### config.mk
export PLATFORM = ihp-sg13g2
export DESIGN_NAME = armleocpu_mem_1rwm_ctrl
export DESIGN_NICKNAME = d
export VERILOG_FILES = /design/src/rtl/armleocpu_mem_1rwm_ctrl.sv
export SDC_FILE = /design/constraint.sdc
export NUM_CORES = 1
export LEC_CHECK = 0
export ABC_AREA = 1
export BUFFER_PORTS_ARGS = -buffer_cell sg13g2_buf_2
export CAP_MARGIN = 20
export CORE_AREA = 18 18 94 97
export CTS_CLUSTER_DIAMETER = 40
export DETAILED_ROUTE_END_ITERATION = 10
export DIE_AREA = 0 0 112 115
export GPL_ROUTABILITY_DRIVEN = 0
export PLACE_DENSITY_LB_ADDON = 0.2
export SLEW_MARGIN = 20
export SYNTH_ARGS = -nofsm -noshare
export SYNTH_HDL_FRONTEND = slang
export SYNTH_SLANG_ARGS = --single-unit
### constraint.sdc
create_clock -name clk -period 1.15 [get_ports clk]
set_clock_uncertainty 0.1 [all_clocks]
set_input_delay 0.1725 -clock clk [delete_from_list [all_inputs] [get_ports clk]]
set_output_delay 0.1725 -clock clk [all_outputs]
set_load 0.05 [all_outputs]
### src/rtl/armleocpu_mem_1rwm_ctrl.sv
// ---------------------------------------------------------------------------
// armleocpu_mem_1rwm_ctrl
//
// Initiator-side controller for a single-port, byte-write-enabled synchronous
// memory. The memory is read-first, has a 1-cycle read latency, and holds its
// read data until the next read. The controller turns a request channel and a
// response channel into the memory's address/read/write strobes. After reset
// it can zero-fill the whole array before it accepts any request.
//
// Handshake rules (both channels):
//   A transfer happens on a rising edge where valid && ready are both high.
//   A producer that raises valid keeps it high, with its payload stable,
//   until the transfer. ready may depend combinationally on the other side:
//   req_ready follows resp_ready in RESP, which gives one request per cycle.
//
// Ports:
//   clk, rst          clock and synchronous active-high reset
//   req_*             request channel: valid/ready, write flag, word address,
//                     per-lane write enable, write data
//   resp_*            response channel: valid/ready, echoed write flag,
//                     read data (combinational pass-through of mem_readdata)
//   init_done         high once the clear sequence has finished
//   mem_*             strobes to and data from the storage array
//   dbg_state         current FSM state, for checkers and debug
// ---------------------------------------------------------------------------
module armleocpu_mem_1rwm_ctrl #(
  parameter int ELEMENTS_W = 7,
  parameter int WIDTH      = 32,
  parameter int GRANULITY  = 8,
  parameter bit INIT_CLEAR = 1'b1
) (
  input  logic                          clk,
  input  logic                          rst,

  input  logic                          req_valid,
  output logic                          req_ready,
  input  logic                          req_write,
  input  logic [ELEMENTS_W-1:0]         req_address,
  input  logic [WIDTH/GRANULITY-1:0]    req_writeenable,
  input  logic [WIDTH-1:0]              req_writedata,

  output logic                          resp_valid,
  input  logic                          resp_ready,
  output logic                          resp_write,
  output logic [WIDTH-1:0]              resp_readdata,

  output logic                          init_done,

  output logic [ELEMENTS_W-1:0]         mem_address,
  output logic                          mem_read,
  input  logic [WIDTH-1:0]              mem_readdata,
  output logic                          mem_write,
  output logic [WIDTH/GRANULITY-1:0]    mem_writeenable,
  output logic [WIDTH-1:0]              mem_writedata,

  output logic [1:0]                    dbg_state
);

  localparam int LANES    = WIDTH / GRANULITY;
  localparam int ELEMENTS = 2 ** ELEMENTS_W;
  localparam logic [ELEMENTS_W-1:0] LAST_ADDRESS = ELEMENTS_W'(ELEMENTS - 1);

  // A partial lane would leave data bits with no write enable.
  if ((WIDTH % GRANULITY) != 0) begin : g_bad_granularity
    $fatal(1, "WIDTH must be a multiple of GRANULITY");
  end

  typedef enum logic [1:0] {
    S_INIT = 2'd0,
    S_IDLE = 2'd1,
    S_RESP = 2'd2
  } state_t;

  state_t                  state;
  logic [ELEMENTS_W-1:0]   clear_counter;
  logic                    accept;

  assign dbg_state = state;

  // -------------------------------------------------------------------------
  // Request side. In RESP a new request can only be taken while the current
  // response is being consumed, because the memory read port would otherwise
  // overwrite the data still presented on resp_readdata. Nothing is accepted
  // while rst is high so that a request cannot slip into a reset cycle.
  // -------------------------------------------------------------------------
  always_comb begin
    req_ready = 1'b0;
    if (!rst) begin
      case (state)
        S_IDLE:  req_ready = 1'b1;
        S_RESP:  req_ready = resp_ready;
        default: req_ready = 1'b0;
      endcase
    end
  end

  assign accept = req_valid && req_ready;

  // -------------------------------------------------------------------------
  // Memory strobes. Address/data/enable default to the request payload; they
  // are don't-care unless mem_read or mem_write is high. The strobes are
  // forced low during rst so no stray write reaches the array.
  // -------------------------------------------------------------------------
  always_comb begin
    mem_address     = req_address;
    mem_writeenable = req_writeenable;
    mem_writedata   = req_writedata;
    mem_read        = 1'b0;
    mem_write       = 1'b0;
    if (!rst) begin
      if (state == S_INIT) begin
        mem_address     = clear_counter;
        mem_writeenable = {LANES{1'b1}};
        mem_writedata   = '0;
        mem_write       = 1'b1;
      end else if (accept) begin
        mem_read  = !req_write;
        mem_write = req_write;
      end
    end
  end

  // The memory holds its read data until the next read, and no read is
  // issued while a response stalls, so a plain pass-through is stable.
  assign resp_readdata = mem_readdata;

  // -------------------------------------------------------------------------
  // Control FSM with registered response and init status.
  // -------------------------------------------------------------------------
  always_ff @(posedge clk) begin
    if (rst) begin
      state         <= INIT_CLEAR ? S_INIT : S_IDLE;
      clear_counter <= '0;
      resp_valid    <= 1'b0;
      resp_write    <= 1'b0;
      init_done     <= !INIT_CLEAR;
    end else begin
      case (state)
        S_INIT: begin
          // The counter wraps back to 0 on the last address, so the clear
          // takes exactly ELEMENTS cycles with no extra turn-around cycle.
          clear_counter <= clear_counter + 1'b1;
          if (clear_counter == LAST_ADDRESS) begin
            state     <= S_IDLE;
            init_done <= 1'b1;
          end
        end

        S_IDLE: begin
          if (accept) begin
            state      <= S_RESP;
            resp_valid <= 1'b1;
            resp_write <= req_write;
          end
        end

        S_RESP: begin
          if (resp_ready) begin
            if (accept) begin
              // Back-to-back: the next response follows immediately.
              state      <= S_RESP;
              resp_valid <= 1'b1;
              resp_write <= req_write;
            end else begin
              state      <= S_IDLE;
              resp_valid <= 1'b0;
            end
          end
        end

        default: begin
          state      <= S_IDLE;
          resp_valid <= 1'b0;
        end
      endcase
    end
  end

endmodule

# Word level (Yosys, flattened, before mapping)
# Index checks and enable logic that the tools add are counted.
[op_classes]
add_sub_neg = 1
n_eq_ne = 6
mux = 26
bitwise_logic = 1
n_reduce_logical = 8
[ops]
columns = ["cell", "count"]
rows = [
  ["$mux W32", 2],
  ["$mux W7", 2],
  ["$mux W1", 12],
  ["$mux W2", 4],
  ["$mux W4", 2],
  ["$add A7 B1 Y7 const B", 1],
  ["$eq A7 B7 Y1 const B", 1],
  ["$pmux W2 S3", 1],
  ["$reduce_and A3 Y1", 2],
  ["$ne A2 B2 Y1 const B", 2],
  ["$pmux W1 S2", 2],
  ["$reduce_and A2 Y1", 2],
  ["$pmux W1 S3", 1],
  ["$eq A2 B1 Y1 const B", 1],
  ["$eq A2 B2 Y1 const B", 1],
  ["$logic_not A2 Y1", 1],
  ["$ne A2 B1 Y1 const B", 1],
  ["$reduce_bool A2 Y1", 1],
  ["$logic_and A1 B1 Y1", 1],
  ["$logic_not A1 Y1", 1],
  ["$not A1 Y1", 1],
]
[totals]
reg_bits = 12
inputBits = 80
output_inout_bits = 83

# Logic depth before layout (Yosys ltp)
# Gate-level depths: netlist of the first run.
[logic_depth]
ltp_word = 7
depth_mapped = 10
ltp_nobuf = 10

# Worst setup path after synthesis of the first run
# Ideal clock, no wire load.
[synth_timing]
path_kind = "register to register"
startpoint = "register state[0], in the netlist dbg_state[0]"
endpoint = "register resp_write"
t_arrival_ns = 1.346
t_required_ns = 0.910
setup_slack_ns = -0.436
stages_incl_launch_ff = 8
period_less_slack_ns = 1.586
path_cell_list = "dfrbpq_1 -> inv_4 -> nor2_1 -> inv_1 -> a21oi_2 -> nand2_2 -> nor2_1 -> nor3_1"
[synth_via]
elab_chain_cells = 7
[synth_rtl]
columns = ["item", "line", "text"]
rows = [
  ["start: declaration", "74", "state_t state;"],
  ["start signal: assignment", "132", "state <= INIT_CLEAR ? S_INIT : S_IDLE;"],
  ["$eq A2 B2 Y1 or $eq A2 B1 Y1 (tied branches)", "89", "case (state)"],
  ["$pmux W1 S2 (*)", "89", ""],
  ["$mux W1 (*)", "88", "if (!rst) begin"],
  ["named net req_ready", "36", "output logic req_ready,"],
  ["$logic_and A1 B1 Y1 (*)", "97", "assign accept = req_valid && req_ready;"],
  ["$mux W1 (*)", "--", ""],
  ["$mux W1", "--", ""],
  ["$pmux W1 S2 (*)", "138", "case (state)"],
  ["end signal: assignment", "153", "resp_write <= req_write;"],
  ["end signal: assignment", "163", "resp_write <= req_write;"],
  ["end: declaration", "44", "output logic resp_write,"],
]
# Mark *: on every way through the listed nets, which the timed path passes. The rest lies on a longest branch. The select of a mux whose other input is x is not followed.
# A chain may end at the register's enable or synchronous reset.

# Worst setup path after layout of the first run
[layout_timing]
startpoint = "register state[0], in the netlist dbg_state[0]"
endpoint = "output port mem_address[5]"
[layout_via]
elab_chain_cells = 3
[layout_rtl]
columns = ["item", "line", "text"]
rows = [
  ["$logic_not A2 Y1", "111", "if (state == S_INIT) begin"],
  ["$mux W7", "111", ""],
  ["$mux W7", "110", "if (!rst) begin"],
  ["end: declaration", "49", "output logic [ELEMENTS_W-1:0] mem_address,"],
]
# No other way between the ends.

==> flow_summary.ini, run 1 <==
[route]
antenna_left = 0
drc = 0
drtPass1Iterations = 4
wl_per_cell_um = 25.53
routed_wirelength_mm = 7.020
via_per_inst = 4.695
detail_route.iter0.violations = 42
vias = 1291

[clocking]
cts_root_buf = buf_4
clock_sinks = 12
htreeDepth = 1
clock_path_buffers = 2
clk_latency_ns = 0.17
cts_inserted_buffers = 3
cts_tree = done
clkSlewWorstSetupHoldPaths_ns = 0.05

[floorplan]
io_pins = 163
dieWidth_um = 112
start_util_pct = 33.09
tap_cells = 0
fp.dieArea_um2 = 12880
core_area_um2 = 5697
die_height_um = 115
num_rows = 20

[critical_path]
crit_top_cell = buf_8
slowest_stage = dfrbpq_2
cp_cell_sequence = inv_4, nand2_2, nor2_2, buf_8, mux2_1, buf_8
critPathLaunchType = register
arrival_ns = 1.02
endpoint_kind = primary output
worstPathMaxFanout = 7
criticalPathCategory = register to primary output
worstPathRequired_ns = 0.88
cpPeakStageDelay_ns = 0.20

[final_layout]
drive_gt1_share_pct = 65.09
regArea_um2 = 591.5
final_cell_mix = buf_2, buf_8, nor2b_2, buf_1, nor2_1
stdcell_count = 275
fillerInstances = 276
syn2layout_area_growth_pct = 107.5
diodes = 0
layout_commonest_cell = buf_2
finalNetCount = 356
multi_input_area_um2 = 1069
fin_area_um2 = 3912

[flow_run]
maxCapViolations = 0

[yosys]
synth_area_leader_cell = dfrbpq_1
synth_top_cell_area_share_pct = 31.18
ys_types = 22
yosys-top-cells-area = dfrbpq_1, nor2b_1, buf_1, nor2_1, a21oi_1
avgSynthCellArea_um2 = 11.36
postSynthCellCount = 166
synth-seq-cells = 12
seq_area_frac_synth_pct = 31.18
yosys_warnings = 1
synth.cell_area_um2 = 1885

[sta]
rsz0062_at_grt = true
hold_viol = 0
slew_headroom_pct = 93.83
fin_ws_ns = -0.1423
fin_crit_sh_pct = 112.4
period_minus_slack_ns = 1.292
tightest_slew_ns = 0.1548
holdWs_ns = 0.1030
fmax_ghz = 0.7738
drv_fanout = 0
finalSetupViolCount = 47
slew_viol_final = 0

[outcome]
status = complete, but fails checks
violations = negative setup slack

[power]
power.density_nw_per_um2 = 399.2
ir_worst_vdd_v = 0.002331
p_leak_nw = 162.8

[placed_design]
dp_hpwl_mm = 5.359
port_buffers = 98
numPlacedInstances = 253
place_area_um2 = 2867
dp_slack_ns = 0.003337

[global_routing]
grt_max_degree = 9
grt_usage_pct = 6.952
grt_pass1_wl_mm = 9.532
grt_pass1_vias = 1356
gr-total-overflow = 0
antenna_found_initial = 0

[min_path]
hp-class = primary input to register
critical path: cells and delay by family (launching register included):
kind                   cells  cell delay (ns)
buffers and inverters      3             0.27
flip-flops                 1             0.20
AND/OR/NAND/NOR            2             0.20
multiplexers               1             0.18
power breakdown:
part / switching (W) / internal [W]
combinational: 0.000375 / 0.000394
sequential: 0.00000838 / 0.000584
clock: 0.0000941 / 0.000106
total: 0.000478 / 0.00108
layer usage:
metal   wire, µm  global-route usage [%]
Metal4       118                  0.2718
Metal2      3888                   17.48
Metal3      3013                   11.00
Metal5         0                       0
through the flow:
stage                     util [%]  total power [W]  setup TNS [ns]
after detailed placement     50.32         0.001125               0
final                        68.66         0.001562          -3.745
after CTS                    65.35         0.001518          -4.380
after floorplan                  -         0.001073         -0.5271
after global placement       50.32         0.001124               0
after global routing         68.66         0.001621          -6.758
area by class of cell:
class / instances / area share [%]
sequential: 12 / 15.12
clock buffer: 4 / 1.299
timing repair buffer: 132 / 51.07
tie: 12 / 2.226
inverter: 16 / 2.968
multi-input combinational: 99 / 27.32
flip-flops by register name (all words and copies together), names as in the netlist:
register	count
resp_valid	1
init_done	1
dbg_state	2
resp_write	1
clear_counter	7
synth_stat cells:
cell,n
buf_1,33
nor2b_1,32
nor2_1,19
inv_1,13
dfrbpq_1,12
a21oi_1,8
nor3_1,8
nand2_1,7
nand2_2,6
nand2b_1,5
buf_2,4
o21ai_1,4
a21oi_2,2
inv_4,2
mux2_1,2
nand3_1,2
nor2_2,2
a21o_1,1
buf_4,1
inv_2,1
nand4_1,1
tiehi,1
path summary, 6_finish.rpt:
path                             start                         to  slack (ns)  depth (start not counted)
max          dbg_state[0]$_SDFFE_PP0P_             mem_address[5]       -0.14                          6
min                                rst    resp_write$_SDFFE_PP0P_        0.10                          2
max reg2reg  dbg_state[0]$_SDFFE_PP0P_  dbg_state[0]$_SDFFE_PP0P_       -0.03                         11
min reg2reg     init_done$_SDFFE_PP0P_     init_done$_SDFFE_PP0P_        0.20                          2
timing repair:
action	in CTS	in global routing
setup endpoints to repair	45	53
hold buffers	0	0
pin swaps	8	9
endpoints found under the hold margin	0	0
setup buffers	10	13
resized for setup	101	18
logic make-up (layout without fill, tap and decap cells):
group           after synthesis  count (layout)  share of synthesized area (%)
mux                           2               2                          1.925
simple gates                 82              82                          37.82
other cells                   1              12                         0.3850
compound gates               15              15                          7.988
buf+inv                      54             152                          20.69
flops                        12              12                          31.18
Note: power is estimated with default switching activity, not from simulation.
==> run 2, diff against run 1 <==
--- a/config.mk
+++ b/config.mk
@@ -7,8 +7,8 @@
 export LEC_CHECK = 0
 export ABC_AREA = 1
 export BUFFER_PORTS_ARGS = -buffer_cell sg13g2_buf_2
-export CAP_MARGIN = 20
 export CORE_AREA = 18 18 94 97
+export CTS_BUF_LIST = sg13g2_buf_4 sg13g2_buf_8 sg13g2_buf_16
 export CTS_CLUSTER_DIAMETER = 40
 export DETAILED_ROUTE_END_ITERATION = 10
 export DIE_AREA = 0 0 112 115
==> run 2 against run 1 <==
  * The run still ends with negative setup slack unresolved
  * Worst setup slack worse by 0.00057 ns
  * Clock-buffer cell count is 1 lower
  * Via count stayed put
  * Sequential cell count stayed put
  * Critical path depth stayed put
  * Cell area hardly changed
  * Combinational power hardly changed
  * Register-to-register slack hardly changed
  * Die area stayed put
  * First-iteration DRC count is 7.1% higher
  * Core utilization hardly changed
  * Cell count stayed put
  * Critical endpoint unchanged
==> flow_summary.ini, run 2 (synthesis gave the netlist of run 1 again) <==
[route]
detail_route.iter0.violations = 45
via_per_inst = 4.695
metal3WireLength_mm = 3.013
wl_per_cell_um = 25.51
routed_wirelength_mm = 7.015
vias = 1291
drc = 0
route.layer.metal2.wl_mm = 3.883
antenna_left = 0
drtPass1Iterations = 4
route.metal4.wl_um = 118

[final_layout]
final_cell_mix = buf_2, buf_8, nor2b_2, buf_1, nor2_1
fin_area_um2 = 3910
largest_reg_flops = 7
drive_gt1_share_pct = 65.09
diodes = 0
layout_commonest_cell = buf_2
regMostFlops = clear_counter
finalNetCount = 356
syn2layout_area_growth_pct = 107.4

[clocking]
clkSlewWorstSetupHoldPaths_ns = 0.05
clk_latency_ns = 0.17
htreeDepth = 1
holdBufCountCts = 0
clock_path_buffers = 2
clock_sinks = 12
cts_tree = done
cts_root_buf = buf_4
cts_inserted_buffers = 3

[global_routing]
gr-total-overflow = 0
grt_usage_pct = 6.952
grt_max_degree = 9
grt_pass1_wl_mm = 9.532
grt_pass1_vias = 1356
antenna_found_initial = 0

[floorplan]
fp.dieArea_um2 = 12880
die_height_um = 115
start_util_pct = 33.09
num_rows = 20
tap_cells = 0
io_pins = 163
dieWidth_um = 112
core_area_um2 = 5697

[critical_path]
cpPeakStageDelay_ns = 0.20
slowest_stage = dfrbpq_2
arrival_ns = 1.02
criticalPathCategory = register to primary output
path_buf_inv = 3
critPathLaunchType = register
crit_top_cell = buf_8
endpoint_kind = primary output
worstPathRequired_ns = 0.88
worstPathMaxFanout = 7
critical_path.top_delay_family = buffers and inverters
cp_cell_sequence = inv_4, nand2_2, nor2_2, buf_8, mux2_1, buf_8

[sta]
finalSetupTns_ns = -3.769
slew_headroom_pct = 93.80
rsz0062_at_grt = true
fin_crit_sh_pct = 112.4
period_minus_slack_ns = 1.293
drv_fanout = 0
fin_ws_ns = -0.1428
hold_viol = 0
tightest_slew_ns = 0.1555
finalSetupViolCount = 47
slew_viol_final = 0
fmax_ghz = 0.7735

[power]
ir_worst_vdd_v = 0.001977
power.density_nw_per_um2 = 397.6
p_leak_nw = 162.7

[placed_design]
place_area_um2 = 2867
dp_hpwl_mm = 5.359
dp_slack_ns = 0.003337
port_buffers = 98

[flow_run]
maxCapViolations = 0

[outcome]
status = complete, but fails checks
violations = negative setup slack

[min_path]
hp-class = primary input to register
## run 2: worst paths after layout
kind                                to                 startpoint  depth (start not counted)  slack (ns)
max                     mem_address[5]  dbg_state[0]$_SDFFE_PP0P_                          6       -0.14
min            resp_write$_SDFFE_PP0P_                        rst                          2        0.10
max reg2reg  dbg_state[0]$_SDFFE_PP0P_  dbg_state[0]$_SDFFE_PP0P_                         11       -0.03
min reg2reg     init_done$_SDFFE_PP0P_     init_done$_SDFFE_PP0P_                          2        0.20
## run 2: metrics by stage
| stage | hold WS, ns | total power, W | instances | utilization, % |
|---|---|---|---|---|
| 6_report | 0.1030 | 0.001555 | 275 | 68.63 |
| 3_5_place_dp | 0.1936 | 0.001125 | 253 | 50.32 |
| 2_1_floorplan | 0.1544 | 0.001073 | 177 | - |
| 3_3_place_gp | 0.1905 | 0.001124 | 253 | 50.32 |
| 4_1_cts | 0.1118 | 0.001512 | 267 | 65.32 |
| 5_1_grt | 0.1099 | 0.001614 | 275 | 68.63 |
## run 2: final cells by class
| cell class | instances | area [µm²] |
|---|---|---|
| inverter | 16 | 116.1 |
| tie | 12 | 87.09 |
| multi-input combinational | 99 | 1069 |
| clock inverter | 1 | 5.443 |
| sequential | 12 | 591.5 |
| fill | 276 | 1787 |
| timing repair buffer | 132 | 1998 |
| clock buffer | 3 | 43.55 |
## run 2: what timing repair did
action / 4_1_cts / 5_1_grt
setup buffers: 10 / 13
pin swaps: 8 / 9
gates resized for setup: 101 / 18
endpoints found under the setup margin: 45 / 53
## run 2: per-layer routing
layer / vias to the layer above / part of all wire [%] / global-route usage (%)
Metal1: 694 / - / -
Metal2: 579 / 55 / 17.48
Metal3: 18 / 43 / 11.00
Metal4: 0 / 1.7 / 0.2718
Metal5: - / 0 / 0
## run 2: report_power, final
group	total, W	switching, W	internal [W]
sequential	0.000592	0.00000841	0.000584
combinational	0.000770	0.000375	0.000394
clock	0.000193	0.0000942	0.0000988
total	0.00155	0.000478	0.00108
==> run 3, diff against run 2 <==
--- a/config.mk
+++ b/config.mk
@@ -10,10 +10,12 @@
 export CORE_AREA = 18 18 94 97
 export CTS_BUF_LIST = sg13g2_buf_4 sg13g2_buf_8 sg13g2_buf_16
 export CTS_CLUSTER_DIAMETER = 40
+export CTS_CLUSTER_SIZE = 5
 export DETAILED_ROUTE_END_ITERATION = 10
 export DIE_AREA = 0 0 112 115
 export GPL_ROUTABILITY_DRIVEN = 0
 export PLACE_DENSITY_LB_ADDON = 0.2
+export SKIP_CTS_REPAIR_TIMING = 1
 export SLEW_MARGIN = 20
 export SYNTH_ARGS = -nofsm -noshare
 export SYNTH_HDL_FRONTEND = slang
==> run 3 against run 2 <==
  * The run still ends with negative setup slack unresolved
  * Worst hold slack improved by 0.0068 ns
  * Cell area fell by 6.8%
  * Non-clock buffer count fell by 6
  * Cell count fell by 2.2%
  * Clock power hardly changed
  * Largest power group unchanged
  * Global-route usage fell by 0.74 points
  * Combinational power is 9.2% lower
  * Via count shrank 1.2%
==> flow_summary.ini, run 3 (synthesis gave the netlist of run 1 again) <==
[critical_path]
arrival_ns = 1.02
endpoint_kind = primary output
critPathLaunch = dbg_state[1]$_SDFFE_PP0P_
reg2reg_slack_ns = -0.08
worstPathMaxFanout = 8
worstPathRequired_ns = 0.88
r2r_cells = 11
critPathLaunchType = register
r2r-end = dbg_state[0]$_SDFFE_PP0P_
rr_startpoint = dbg_state[0]$_SDFFE_PP0P_
criticalPathCategory = register to primary output

[global_routing]
gr-total-overflow = 0
antenna_found_initial = 0
grt_max_degree = 9
grt_pass1_vias = 1299
grt_usage_pct = 6.213
grt_pass1_wl_mm = 8.596

[final_layout]
fillerInstances = 299
syn2layout_area_growth_pct = 93.26
finalNetCount = 350
postLayoutCoreUtil_pct = 63.95
drive_gt1_share_pct = 63.94
multi_input_area_um2 = 1061
regArea_um2 = 591.5
regMostFlops = clear_counter
final_cell_mix = buf_2, nor2b_2, buf_8, buf_4, buf_1
layout_commonest_cell = buf_2
largest_reg_flops = 7
diodes = 0

[sta]
slew_viol_final = 0
fin_crit_sh_pct = 112.3
fin_ws_ns = -0.1417
finalSetupViolCount = 46
tightest_slew_ns = 0.1559
fmax_ghz = 0.7742
hold_viol = 0
drv_fanout = 0
rsz0062_at_grt = true
period_minus_slack_ns = 1.292
slew_headroom_pct = 93.78

[clocking]
clock_sinks = 12
clk_latency_ns = 0.17
htreeDepth = 1
cts_root_buf = buf_4
clkSlewWorstSetupHoldPaths_ns = 0.05
cts_inserted_buffers = 3
clock_path_buffers = 2
cts_tree = done

[floorplan]
num_rows = 20
tap_cells = 0
io_pins = 163
start_util_pct = 33.09
core_area_um2 = 5697
dieWidth_um = 112
die_height_um = 115
fp.dieArea_um2 = 12880

[outcome]
violations = negative setup slack
status = complete, but fails checks

[route]
drtPass1Iterations = 4
antenna_left = 0
via_per_inst = 4.740
drc = 0
routed_wirelength_mm = 6.547
wl_per_cell_um = 24.34
detail_route.iter0.violations = 56
vias = 1275

[placed_design]
port_buffers = 98
dp_hpwl_mm = 5.359

[min_path]
hp-class = primary input to register
hold-path-cell-count = 2
holdPathEnd = resp_write$_SDFFE_PP0P_
min_from = rst

[power]
power.density_nw_per_um2 = 407.0
p_total_w = 0.001483
p_leak_nw = 169.6
ir_worst_vdd_v = 0.002391

[flow_run]
maxCapViolations = 0
[run 3: cell count changes in the layout (fill, tap and decap cells not counted), sizes merged]
cell  before  now
buf      135  129
[run 3: how the worst max path moves through the flow]
stage               cells past startpoint                 endpoint
floorplan                               5  resp_write$_SDFFE_PP0P_
detailed placement                      6         mem_writedata[6]
CTS                                     7         mem_writedata[6]
global route                            8           mem_address[4]
finish                                  7        mem_writedata[25]
global placement                        5           mem_address[1]
[run 3: worst max-delay path, cell delays in order (launching register included)]
cell      delay [ns]
dfrbpq_2        0.21
inv_4           0.03
nand2_2         0.05
nor2_2          0.15
buf_8           0.13
buf_4           0.13
nor2b_2         0.04
buf_4           0.10
[run 3: cell type report]
type,count,share of cell area (%)
timing repair buffer,126,47.71
multi-input combinational,99,29.13
sequential,12,16.24
inverter,16,3.187
tie,12,2.390
clock buffer,3,1.195
clock inverter,1,0.1494
[run 3: stage by stage]
| step | instances | TNS (ns) | hold slack, ns | worst slack, ns | instance area, µm² |
|---|---|---|---|---|---|
| final | 269 | -4.891 | 0.1098 | -0.1417 | 3643 |
| after floorplan | 177 | -0.5271 | 0.1544 | -0.1467 | 2139 |
| after global routing | 269 | -7.771 | 0.1148 | -0.2053 | 3643 |
| after CTS | 257 | -6.598 | 0.08788 | -0.1863 | 2916 |
| after global placement | 253 | 0 | 0.1905 | 0.02121 | 2867 |
| after detailed placement | 253 | 0 | 0.1936 | 0.003337 | 2867 |
[run 3: report_power, final]
part	total, W	internal, W	switching, W
registers	0.000593	0.000584	0.00000902
logic	0.000699	0.000340	0.000359
clock network	0.000192	0.0000988	0.0000927
total	0.00148	0.00102	0.000461
[run 3: routing by layer]
metal   global-route usage (%)  vias to the layer above  wire length [µm]
Metal4                  0.2718                        0               112
Metal2                   14.60                      572              3530
Metal3                   10.55                       20              2904
Metal5                       0                        -                 0
Metal1                       -                      683                 -
